===== config.mk =====
export PLATFORM = ihp-sg13g2
export DESIGN_NAME = am_envelope_demod
export DESIGN_NICKNAME = d
export VERILOG_FILES = /design/src/rtl/am_envelope_demod.sv
export SDC_FILE = /design/constraint.sdc
export NUM_CORES = 1
export LEC_CHECK = 0
export BUFFER_PORTS_ARGS = -buffer_cell sg13g2_buf_2
export CORE_ASPECT_RATIO = 0.5
export CORE_MARGIN = 25
export CORE_UTILIZATION = 55
export DETAILED_ROUTE_END_ITERATION = 16
export GPL_ROUTABILITY_DRIVEN = 0
export PLACE_DENSITY = 0.74
export SLEW_MARGIN = 20
export SYNTH_ARGS = -nofsm -noshare
export SYNTH_HDL_FRONTEND = slang
export SYNTH_SLANG_ARGS = --single-unit
export TNS_END_PERCENT = 1

===== constraint.sdc =====
create_clock -name clk -period 20.5 [get_ports clk]
set_input_delay 6.15 -clock clk [delete_from_list [all_inputs] [get_ports clk]]
set_output_delay 6.15 -clock clk [all_outputs]
set_load 0.02 [all_outputs]

===== src/rtl/am_envelope_demod.sv =====
// AM envelope demodulator: full-wave rectifier, 3-stage CIC decimator by R, optional first-order DC removal.
// Latency: val_out rises 6 clock edges after the edge that samples the R-th valid input of a block.
// Backpressure: none; every stage advances only on its incoming valid bit, so input gaps simply stall the chain.
module am_envelope_demod #(
    parameter int R    = 16,
    parameter int N    = 3,
    parameter int Win  = 14,
    parameter int Wacc = Win + N * $clog2(R),
    parameter int Wout = 16,
    parameter int K    = 8
) (
    input  logic                   clk,
    input  logic                   rst,
    input  logic signed [Win-1:0]  i_data,
    input  logic                   val_in,
    input  logic                   c_dc_en,
    output logic signed [Wout-1:0] o_data,
    output logic signed [Wout-1:0] o_level,
    output logic                   val_out
);

    localparam int CW = $clog2(R);
    localparam int LW = Wacc - Wout;   // comb bits dropped by the output truncation
    localparam logic [CW-1:0]          CNT_LAST = CW'(R - 1);
    localparam logic signed [Win-1:0]  IN_MIN   = {1'b1, {(Win-1){1'b0}}};
    localparam logic signed [Win-1:0]  IN_MAX   = {1'b0, {(Win-1){1'b1}}};
    localparam logic signed [Wout-1:0] OUT_MIN  = {1'b1, {(Wout-1){1'b0}}};
    localparam logic signed [Wout-1:0] OUT_MAX  = {1'b0, {(Wout-1){1'b1}}};

    // input capture
    logic signed [Win-1:0]  in_q;
    logic                   in_vld;
    // rectifier
    logic [Win-1:0]         rect;
    logic [Win-1:0]         rect_nxt;
    logic                   rect_vld;
    // integrators
    logic [Wacc-1:0]        i1, i2, i3;
    logic                   i1_vld, i2_vld, i3_vld;
    // decimation and comb
    logic [CW-1:0]          cnt;
    logic                   comb_fire;
    logic [Wacc-1:0]        d1, d2, d3;
    logic [Wacc-1:0]        c1, c2;
    logic                   c3_borrow;
    logic signed [Wout-1:0] y_nxt;
    logic signed [Wout-1:0] y;
    logic                   y_vld;
    // DC removal
    logic signed [Wout+K-1:0] acc;
    logic signed [Wout-1:0]   dc;
    logic signed [Wout:0]     diff;
    logic signed [Wout-1:0]   diff_sat;

    // Register the raw sample so the rectifier works from a clean flop.
    always_ff @(posedge clk or posedge rst) begin
        if (rst) begin
            in_q   <= '0;
            in_vld <= 1'b0;
        end else begin
            in_vld <= val_in;
            if (val_in) in_q <= i_data;
        end
    end

    // Absolute value; the most negative code has no positive twin, so clamp it.
    always_comb begin
        rect_nxt = in_q;
        if (in_q[Win-1]) begin
            if (in_q == IN_MIN) rect_nxt = IN_MAX;
            else                rect_nxt = -in_q;
        end
    end

    // Rectifier register.
    always_ff @(posedge clk or posedge rst) begin
        if (rst) begin
            rect     <= '0;
            rect_vld <= 1'b0;
        end else begin
            rect_vld <= in_vld;
            if (in_vld) rect <= rect_nxt;
        end
    end

    // Integrator cascade; modular wrap is harmless because the comb differences it back out.
    always_ff @(posedge clk or posedge rst) begin
        if (rst) begin
            i1     <= '0;
            i2     <= '0;
            i3     <= '0;
            i1_vld <= 1'b0;
            i2_vld <= 1'b0;
            i3_vld <= 1'b0;
        end else begin
            i1_vld <= rect_vld;
            i2_vld <= i1_vld;
            i3_vld <= i2_vld;
            if (rect_vld) i1 <= i1 + {{(Wacc-Win){1'b0}}, rect};
            if (i1_vld)   i2 <= i2 + i1;
            if (i2_vld)   i3 <= i3 + i2;
        end
    end

    assign comb_fire = i3_vld && (cnt == CNT_LAST);
    assign c1        = i3 - d1;
    assign c2        = c1 - d2;
    // Only the top Wout bits of c3 = c2 - d3 are kept: form them as a difference of
    // the upper slices minus the borrow out of the dropped lower slices.
    assign c3_borrow = c2[LW-1:0] < d3[LW-1:0];
    assign y_nxt     = c2[Wacc-1:LW] - d3[Wacc-1:LW] - {{(Wout-1){1'b0}}, c3_borrow};

    // Decimation counter and comb section, run once per R integrator outputs.
    always_ff @(posedge clk or posedge rst) begin
        if (rst) begin
            cnt   <= '0;
            d1    <= '0;
            d2    <= '0;
            d3    <= '0;
            y     <= '0;
            y_vld <= 1'b0;
        end else begin
            y_vld <= comb_fire;
            if (i3_vld) cnt <= cnt + CW'(1);
            if (comb_fire) begin
                d1 <= i3;
                d2 <= c1;
                d3 <= c2;
                y  <= y_nxt;
            end
        end
    end

    // Arithmetic shift of the accumulator is just its top Wout bits.
    assign dc   = acc[Wout+K-1:K];
    assign diff = {y[Wout-1], y} - {dc[Wout-1], dc};

    // Clamp the DC-corrected sample back into the output range.
    always_comb begin
        diff_sat = diff[Wout-1:0];
        if (diff[Wout] != diff[Wout-1]) diff_sat = diff[Wout] ? OUT_MIN : OUT_MAX;
    end

    // DC tracker and output register; the tracker runs even when correction is bypassed.
    always_ff @(posedge clk or posedge rst) begin
        if (rst) begin
            acc     <= '0;
            o_data  <= '0;
            o_level <= '0;
            val_out <= 1'b0;
        end else begin
            val_out <= y_vld;
            if (y_vld) begin
                acc     <= acc + {{K{y[Wout-1]}}, y} - {{K{dc[Wout-1]}}, dc};
                o_level <= dc;
                o_data  <= c_dc_en ? diff_sat : y;
            end
        end
    end

endmodule


==> results of run 1 <==
[stage by stage]
step | cell area [um2] | util (%) | hold WS [ns]
after global routing | 37400 | 58.1 | 0.266
after detailed placement | 35100 | 54.6 | 0.254
after global placement | 35100 | 54.6 | 0.252
final | 37400 | 58.1 | 0.258
after floorplan | 36100 | - | 0.191
after CTS | 37400 | 58.1 | 0.261
[flip-flops by register name, indices dropped and copies added, names as in the netlist]
register,cells
acc,24
d1,26
in_vld,1
in_q,14
i2_vld,1
i1_vld,1
o_level,16
i1,26
rect_vld,1
i3,26
y,16
cnt,4
d3,26
o_data,16
i2,26
y_vld,1
d2,26
rect,13
i3_vld,1
val_out,1
[final timing paths]
| path | from | endpoint | slack (ns) | depth (start not counted) |
|---|---|---|---|---|
| hold reg to reg | in_vld | rect_vld | 0.26 | 0 |
| hold / removal | in_vld | rect_vld | 0.26 | 0 |
| max in group clk | c_dc_en | o_data[3] | 13.78 | 6 |
| min in group asynchronous | rst | o_level[12] | 6.29 | 2 |
| setup / recovery | rst | d1[15] | 12.74 | 8 |
| setup reg to reg | i3[0] | y[15] | 15.15 | 29 |
[layout make-up]
| cell class | instances | area, um2 | share of cell area (%) |
|---|---|---|---|
| flip-flops and latches | 266 | 13000 | 34.9 |
| repair buffers | 201 | 1550 | 4.15 |
| inverters | 132 | 720 | 1.93 |
| clock buffers | 50 | 2270 | 6.07 |
| multi-input cells | 1911 | 19800 | 53.0 |
[routing by layer]
layer   vias to the layer above  track usage [%]  share of wire [%]
Metal1                     8767                -                  -
Metal2                     7191             17.7                 51
Metal3                      281             13.1                 46
Metal4                        4            0.123                2.5
Metal5                        -                0               0.10
[cells by family after synthesis]
group                     Yosys count  share of synthesized area (%)
buffers and inverters             440                           9.09
xor gates and xnor gates          320                           12.9
AOI/OAI and AO/OA                 596                           16.6
DFF                               266                           36.1
and+or+nand+nor                   940                           22.6
muxes                              55                           2.76
[placed cells by master (no fill, tap or decap)]
cell type	instances
a22oi_1	58
dfrbpq_1	266
nor4_1	19
xor2_1	64
and4_2	1
o21ai_1	285
nor2_1	203
buf_16	50
a21oi_1	147
buf_1	151
nor3_2	1
a221oi_1	50
nor2b_1	34
inv_1	131
nor2_2	5
a21oi_2	6
nand2b_1	59
xnor2_1	256
nand3_1	73
nand2b_2	1
buf_2	50
or3_1	17
and4_1	8
nor3_1	56
inv_2	1
nand3b_1	19
nand2_2	3
nand4_1	34
mux2_1	55
or4_1	6
nor4_2	4
a21o_1	50
and2_1	53
or2_1	39
and3_1	29
nor2b_2	1
nand2_1	275
==> metrics.md, run 1 <==
| Metric | Value |
|---|---|
| Via count | about 16k |
| Die Span X | 412 um |
| Detailed placement HPWL | between 40000 and 50000 um |
| Max Clock Skew | 0.00854 ns |
| Status | completed |
| Seq/Total Area, Yosys | roughly 36% |
| Max-fanout violation count | 0 |
| Final Slew Violations | 0 |
| Final #Nets | 2573 |
| CP Launch Type | primary input |
| Synthesis-stage register bit count | 266 |
| Period utilization | a little under two fifths |
| Post-CTS Hold Buffers | 0 |
| N_diodes | 0 |
| First-pass GRT wire length | 94000 um |
| Routed Antenna Nets | 0 |
| Largest net degree at the start of global routing | 9 |
| CTS Sinks | 266 |
| Avg Inst Size Synth | 13.8 um2 |
| Metal3 Routed Length | roughly 26000 um |
| DR pass1 iterations | 5 |
| Synthesized Nets | 2635 |
| Slew HR | 79.0% |
| Clock slew at the register clock pins of the worst setup and hold paths | 0.03 ns |
| Vias per cell | 6.34 |
| Die Area | 0.0953 mm2 |
| Setup TNS Final | 0 ns |
| Gr usage total | 7.62% |
| Post-detailed-route wirelength per cell | 22.2 um |
| Worst path bufs/invs | 8 |
| Final setup vio count | 0 |
| Syn Std Cell Area | roughly 0.036 mm2 |
| Minimum clock period | 7.76 ns |
| # rows | 47 |
| Final std cells w/o fill | 2560 |
| CP Class | in2async |
| FMAX | 129 MHz |
| Most used standard cell by instance count after synthesis | o21ai_1 |
| Crit end category | async pin |
| # IOs | slightly above 50 |
| RSZ-0062 raised after global routing | no |
| Critical path fanouts, max | 8 |
| CP peak stage delay | 0.26 ns |
| Core outline area | 0.0643 mm2 |
| CP Data Arrival Time | 7.85 ns |
| Filler instances | 3466 |
| # H-tree levels | 3 |
| Commonest cells in the netlist | o21ai_1 (285), nand2_1 (275), dfrbpq_1 (266) |
| Synth unique cells | 39 |
| Class of the worst hold path | reg2reg |
| Tap Cells | 0 |
| Max-cap violations | 0 |
| Buffer count from post-CTS setup fixing | 0 |
| Data required, critical path | 20.59 ns |
| Post-synth top area cell | dfrbpq_1 |
| Most used cell, CP | buf_1 |
| Critical path's top delay family | buffers and inverters |
| Layout cell share with drive strength beyond 1 | around 4.8% |
| Root Buffer | buf_16 |
| CTS tree | done |
| DRT Metal2 WL | 29300 um |
| Total grt overflow | 0 |
| PortBufs | 50 |
| Initial Utilization | between 50 and 60% |
| Setup slack after layout | 12.74 ns |
| Top cells by area, synth | dfrbpq_1 (36%), xnor2_1 (10%), o21ai_1 (7.2%), nand2_1 (5.5%), buf_1 (5.0%) |
| Die height | 231 um |
| Worst Tran Pin Value | 0.526 ns |
| Maximum buffer depth of the clock tree | 3 |
| Initial DRC count | 773 |
| DP Worst Slack | 12.40 ns |
| Hold Fails Final Rpt | 0 |
| Skew-Pair Late Insertion Delay | between 0.2 and 0.3 ns |
| Routed WL | between 50000 and 60000 um |
| Worst-path cell chain | buf_2 > inv_1 > buf_1 > buf_1 > buf_1 > buf_1 > buf_1 > buf_1 |
| Metal4 routed WL | around 1400 um |
| Residual DRC | 0 |
| Yosys Warn Count | 1 |
| Synth Instances | 2617 |
| Post_cts resized | 0 |
| Main synth FF type | dfrbpq_1 |
| Number of global-route vias before repair | between 15k and 20k |
| Initial antenna violation count | 0 |
| Synth top area share | 36.1% |
| Area Growth Syn to Fin | 3.48% |
| CTS buffer count | 43 |
| Placed instance count | 2510 |
| CP max-delay cell | buf_1 |
Power of run 1 is not shown: default switching activity piles up to over one toggle a cycle in this logic, so the estimate is an artifact.
==> inputs of run 2 (changes only) <==
--- a/config.mk
+++ b/config.mk
@@ -5,13 +5,14 @@
 export SDC_FILE = /design/constraint.sdc
 export NUM_CORES = 1
 export LEC_CHECK = 0
+export ABC_AREA = 1
 export BUFFER_PORTS_ARGS = -buffer_cell sg13g2_buf_2
 export CORE_ASPECT_RATIO = 0.5
 export CORE_MARGIN = 25
 export CORE_UTILIZATION = 55
 export DETAILED_ROUTE_END_ITERATION = 16
 export GPL_ROUTABILITY_DRIVEN = 0
-export PLACE_DENSITY = 0.74
+export PLACE_DENSITY = 0.75
 export SLEW_MARGIN = 20
 export SYNTH_ARGS = -nofsm -noshare
 export SYNTH_HDL_FRONTEND = slang
==> constraint.sdc (replaced) <==
create_clock -name clk -period 8 [get_ports clk]
set_input_delay 2.4 -clock clk [delete_from_list [all_inputs] [get_ports clk]]
set_output_delay 2.4 -clock clk [all_outputs]
set_load 0.02 [all_outputs]
==> run 2 against run 1 <==
Effect of this change: synthesized area fell by 13%; die area fell by 11%; design area fell by 9.6%; utilization rose by 2.2 points; critical path depth rose by 1; critical path type unchanged; hold slack got worse by 0.055 ns.
==> metrics.md, run 2 <==
| Metric | Value |
|---|---|
| Final Slew Violations | 0 (unchanged) |
| PortBufs | 50 (unchanged) |
| Tap Cells | 0 (unchanged) |
| Data required, critical path | 8.09 ns (-12.50 ns) |
| Synthesized Nets | 2413 (-8.4%) |
| Final #Nets | 2487 (-3.3%) |
| Die height | 219 um (-5.4%) |
| CP Data Arrival Time | 4.04 ns (-3.81 ns) |
| # IOs | 51 (unchanged) |
| Worst setup startpoint | rst |
| Cell count along the critical path | 9 (+1) |
| First-pass GRT wire length | 76500 um (-19%) |
| Period utilization | 49.4% |
| Hold Fails Final Rpt | 0 (unchanged) |
| CP Class | in2async |
| Minimum clock period | around 4.0 ns |
| Post_cts resized | 0 (unchanged) |
| Commonest cells in the netlist | nor2_1 (403), nand2_1 (385), dfrbpq_1 (266) |
| Critical path fanouts, max | 8 (unchanged) |
| Root Buffer | buf_16 |
| # H-tree levels | 3 (unchanged) |
| Routed WL | 45900 um (-19%) |
| Worst Tran Pin Value | 0.391 ns (-0.135 ns) |
| Worst-path cell chain | buf_2 > inv_1 > buf_1 > buf_1 > buf_1 > buf_1 > buf_1 > buf_1 > buf_1 |
| Main synth FF type | dfrbpq_1 |
| Core outline area | 0.0560 mm2 (-13%) |
| Via count | 13.8k (-15%) |
| Clock slew at the register clock pins of the worst setup and hold paths | 0.02 ns (about the same) |
| Die Span X | 387 um (-6.1%) |
| CTS Sinks | 266 (unchanged) |
| Synth top area share | 41.7% (+5.6 points) |
| CP peak stage delay | 0.25 ns (about the same) |
| Residual DRC | 0 (unchanged) |
| Area Growth Syn to Fin | 8.01% |
| Post-detailed-route wirelength per cell | 18.6 um (-17%) |
| Total grt overflow | 0 (unchanged) |
| Syn Std Cell Area | 0.0313 mm2 (-13%) |
| Maximum buffer depth of the clock tree | 3 (unchanged) |
| Max-fanout violation count | 0 (unchanged) |
| N_diodes | 0 (unchanged) |
| Most common cell after layout, fill and taps aside | nor2_1 |
| Max Clock Skew | 0.00626 ns (-0.00228 ns) |
| Largest net degree at the start of global routing | 9 (unchanged) |
| Avg Inst Size Synth | 13.1 um2 (-5.4%) |
| Initial DRC count | 550 (-29%) |
| Vias per cell | 5.58 (-12%) |
| Worst hold stages | 0 (unchanged) |
| Synth unique cells | 30 (-23%) |
| Number of global-route vias before repair | 13.5k (-15%) |
| CTS buffer count | 43 (unchanged) |
| Synth Instances | 2395 (-8.5%) |
| Yosys Warn Count | 1 (unchanged) |
| Initial Utilization | 55.9% (-0.28 points) |
| Class of the worst hold path | reg2reg |
| Gr usage total | 7.08% (-0.54 points) |
| Status | completed |
| Top cells by area, synth | dfrbpq_1 (42%), nor2_1 (9.4%), nand2_1 (8.9%), xnor2_1 (8.1%), a21oi_1 (7.4%) |
| Routed Antenna Nets | 0 (unchanged) |
| Most used cell, CP | buf_1 |
| Slack of the worst reg-to-reg path | 4.26 ns (-10.89 ns) |
| Skew-Pair Late Insertion Delay | 0.27 ns (about the same) |
| Critical path's top delay family | buffers and inverters |
| Most frequent cells in the layout | nor2_1 (403), nand2_1 (385), dfrbpq_1 (266) |
| RR Startpoint | i3[2] |
| CTS tree | done |
| Detailed placement HPWL | 36100 um (-18%) |
| Reg2reg end | y[15] |
| Crit path capture | acc[3] |
| # rows | 44 (-6.4%) |
| Layout cell share with drive strength beyond 1 | 5.74% (+0.94 points) |
| RSZ-0062 raised after global routing | no |
| CP Launch Type | primary input |
| FMAX | 253 MHz |
| Buffer count from post-CTS setup fixing | 0 (unchanged) |
| Initial antenna violation count | 0 (unchanged) |
| Most used standard cell by instance count after synthesis | nor2_1 |
| Synthesis-stage register bit count | 266 (unchanged) |
| Die Area | 0.0846 mm2 (-11%) |
| Setup TNS Final | 0 ns (unchanged) |
| Reg2reg path depth | 39 (+34%) |
| Max-cap violations | 0 (unchanged) |
| CP max-delay cell | buf_1 |
| Final setup vio count | 0 (unchanged) |
| Worst path bufs/invs | 9 (+1) |
| DR pass1 iterations | 5 (unchanged) |
| Post-synth top area cell | dfrbpq_1 |
| Crit end category | async pin |
| Post-CTS Hold Buffers | 0 (unchanged) |
| Slew HR | 84.4% (+5.4 points) |
| Seq/Total Area, Yosys | 41.7% (+5.6 points) |
-- run 2: logic make-up after synthesis --
| family | synth area share (%) |
|---|---|
| buf+inv | 8.06 |
| flops | 41.7 |
| mux | 0.406 |
| xor+xnor | 10.5 |
| simple gates | 26.3 |
| compound gates | 13.0 |
-- run 2: area by class of cell --
class	instances	area (um2)
Clock buffer	50	2270
Fill cell	2942	22200
Inverter	267	1470
Multi-Input combinational cell	1726	15700
Sequential cell	266	13000
Timing Repair Buffer	165	1290
-- run 2: worst min-delay path by stage --
stage                     startpoint        to  slack [ns]
after floorplan             rect_vld    i1_vld        0.19
after global placement        in_vld  rect_vld        0.20
after detailed placement      in_vld  rect_vld        0.20
after CTS                     in_vld  rect_vld        0.21
after global routing          in_vld  rect_vld        0.22
final                         in_vld  rect_vld        0.20
-- run 2: metrics by stage --
stage	std cells	hold slack, ns	util (%)	worst slack, ns	cell area [um2]
5_1_grt	2474	0.218	60.4	3.77	33800
4_1_cts	2474	0.205	60.4	4.02	33800
3_3_place_gp	2424	0.200	56.3	3.75	31500
3_5_place_dp	2424	0.198	56.3	3.72	31500
2_1_floorplan	2395	0.191	-	0.900	31300
6_report	2474	0.203	60.4	4.05	33800
-- run 2: metal layers --
metal | GRT usage (%) | routed length (um) | vias up
Metal1 | - | - | 7856
Metal2 | 17.7 | 26000 | 5782
Metal3 | 11.2 | 19000 | 155
Metal4 | 0.0499 | 836 | 7
Metal5 | 0 | 58 | -
Power of run 2 is left out for the same reason.
==> inputs of run 3 (changes only) <==
--- a/config.mk
+++ b/config.mk
@@ -12,7 +12,7 @@
 export CORE_UTILIZATION = 55
 export DETAILED_ROUTE_END_ITERATION = 16
 export GPL_ROUTABILITY_DRIVEN = 0
-export PLACE_DENSITY = 0.75
+export PLACE_DENSITY = 0.78
 export SLEW_MARGIN = 20
 export SYNTH_ARGS = -nofsm -noshare
 export SYNTH_HDL_FRONTEND = slang
==> constraint.sdc (replaced) <==
create_clock -name clk -period 3.25 [get_ports clk]
set_input_delay 0.975 -clock clk [delete_from_list [all_inputs] [get_ports clk]]
set_output_delay 0.975 -clock clk [all_outputs]
set_load 0.02 [all_outputs]
==> run 3 against run 2 <==
Effect of this change: the run now ends with setup timing unresolved; sequential cell count unchanged; critical path type is now reg2reg; die area is the same; critical path depth is 31 higher; global-route usage grew 0.73 points; largest cell class unchanged; final cell count up 14%; critical endpoint is now y[14]; worst setup slack got worse by 4.3 ns; non-clock buffer count rose by 350; clock skew about the same.
==> metrics.md, run 3 (synthesized netlist as in run 2, its figures left out) <==
| Metric | Value |
|---|---|
| Via count | 15.5k (+12%) |
| Final setup vio count | 11 (+11) |
| Placed instance count | 2666 (+10%) |
| Routed Antenna Nets | 0 (unchanged) |
| Class of the worst hold path | reg2reg |
| Layout cell share with drive strength beyond 1 | 9.99% (+4.2 points) |
| Final #Nets | 2837 (+14%) |
| RR Startpoint | i3[1] |
| Most used cell, CP | nand2_2 |
| Initial Utilization | 55.9% (unchanged) |
| Reg area | 0.0130 mm2 (about the same) |
| FMAX | 283 MHz |
| Post-CTS Hold Buffers | 0 (unchanged) |
| Multi-input gate area | 0.0162 mm2 (+2.8%) |
| # IOs | 51 (unchanged) |
| Data required, critical path | 3.40 ns (-4.69 ns) |
| RSZ-0062 raised after global routing | yes |
| # H-tree levels | 3 (unchanged) |
| Slew HR | 82.2% (-2.3 points) |
| CTS Sinks | 266 (unchanged) |
| Metal3 Routed Length | 20700 um (+8.7%) |
| Gr usage total | 7.81% (+0.73 points) |
| CTS tree | done |
| Clock slew at the register clock pins of the worst setup and hold paths | 0.02 ns (about the same) |
| N_diodes | 0 (unchanged) |
| Root Buffer | buf_16 |
| CP max-delay cell | dfrbpq_2 |
| PortBufs | 50 (unchanged) |
| Skew-Pair Late Insertion Delay | 0.27 ns (about the same) |
| Reg2reg path depth | 40 (+2.6%) |
| Setup slack after layout | -0.290 ns (-4.33 ns) |
| First-pass GRT wire length | 84100 um (+10%) |
| Largest net degree at the start of global routing | 9 (unchanged) |
| Die Area | 0.0846 mm2 (unchanged) |
| CP Class | reg2reg |
| Critical path fanouts, max | 3 (-5) |
| Max-fanout violation count | 0 (unchanged) |
| Post-detailed-route wirelength per cell | 18.5 um (-0.26%) |
| Detailed placement HPWL | 38400 um (+6.3%) |
| DR pass1 iterations | 5 (unchanged) |
| Initial DRC count | 738 (+34%) |
| Tap Cells | 0 (unchanged) |
| Final Slew Violations | 0 (unchanged) |
| Status | complete, but fails checks |
| Cell count along the critical path | 40 (+31) |
| Number of global-route vias before repair | 14.6k (+7.7%) |
| Residual DRC | 0 (unchanged) |
| Minimum clock period | 3.54 ns |
| Worst setup startpoint | i3[1] |
| DP Worst Slack | -0.264 ns (-3.98 ns) |
| Setup TNS Final | -1.64 ns (-1.64 ns) |
| CTS buffer count | 43 (unchanged) |
| Die height | 219 um (unchanged) |
| DRT Metal2 WL | 30200 um (+16%) |
| Core outline area | 0.0560 mm2 (unchanged) |
| Most common cell after layout, fill and taps aside | buf_1 |
| Filler instances | 2775 (-5.7%) |
| # rows | 44 (unchanged) |
| Period utilization | 109% |
| CP Launch Type | register |
| Slack of the worst reg-to-reg path | -0.29 ns (-4.55 ns) |
| Die Span X | 387 um (unchanged) |
| Worst path bufs/invs | 3 (-6) |
| Hold Fails Final Rpt | 0 (unchanged) |
| CP Data Arrival Time | 3.69 ns (-0.35 ns) |
| CP peak stage delay | 0.21 ns (-0.04 ns) |
| Reg2reg end | y[14] |
| Critical path's top delay family | simple AND/OR/NAND/NOR gates |
| Max Clock Skew | 0.00664 ns (+0.000380 ns) |
| Initial antenna violation count | 0 (unchanged) |
| Metal4 routed WL | 1380 um (+65%) |
| Vias per cell | 5.47 (-1.9%) |
| Total grt overflow | 0 (unchanged) |
| Fin Hold WS | 0.204 ns (+0.000301 ns) |
| Worst hold stages | 0 (unchanged) |
| Crit end category | register |
| Routed WL | 52300 um (+14%) |
| Crit path capture | y[14] |
| Final std cells w/o fill | 2824 (+14%) |
| Worst Tran Pin Value | 0.448 ns (+0.0565 ns) |
| Maximum buffer depth of the clock tree | 3 (unchanged) |
| Failing checks | setup timing |
| Most frequent cells in the layout | buf_1 (439), nor2_1 (384), nand2_1 (335) |
| Area Growth Syn to Fin | 17.9% |
| Max-cap violations | 0 (unchanged) |
==> run 3: changes by cell type in the layout (fill, tap and decap cells not counted), moves of 4 or more <==
| cell | change |
|---|---|
| a21oi_1 | -31 |
| a21oi_2 | +31 |
| buf_1 | +324 |
| buf_2 | +21 |
| buf_4 | +4 |
| dfrbpq_1 | -6 |
| dfrbpq_2 | +6 |
| nand2_1 | -50 |
| nand2_2 | +50 |
| nor2_1 | -19 |
| nor2_2 | +19 |
| nor2b_1 | -4 |
| nor2b_2 | +4 |
==> run 3: routing by layer <==
metal / track usage, % / share of wire (%)
Metal4: 0.0300 / 2.6
Metal2: 20.2 / 58
Metal5: 0 / 0
Metal3: 11.9 / 40
==> run 3: cell type report <==
| type | count | area share (%) |
|---|---|---|
| Clock buffer | 50 | 6.15 |
| Inverter | 267 | 4.02 |
| Multi-Input combinational cell | 1726 | 43.8 |
| Sequential cell | 266 | 35.4 |
| Timing Repair Buffer | 515 | 10.6 |
==> run 3: timing repair <==
item,in CTS,in global routing
pin swaps,41,68
hold endpoints to repair,0,0
endpoints found under the setup margin,17,55
gates resized for setup,28,97
setup buffers,59,54
==> run 3: worst min path at each step <==
stage	endpoint	slack, ns	startpoint
floorplan	i1_vld	0.19	rect_vld
global placement	rect_vld	0.20	in_vld
detailed placement	rect_vld	0.20	in_vld
CTS	rect_vld	0.20	in_vld
global route	rect_vld	0.21	in_vld
finish	rect_vld	0.20	in_vld
==> run 3: per-stage QoR <==
stage | cell area (um2) | utilization, %
global placement | 33300 | 59.5
floorplan | 31300 | -
detailed placement | 33300 | 59.5
finish | 36900 | 65.9
global route | 36900 | 65.9
CTS | 36100 | 64.5
Power of run 3 is left out for the same reason.
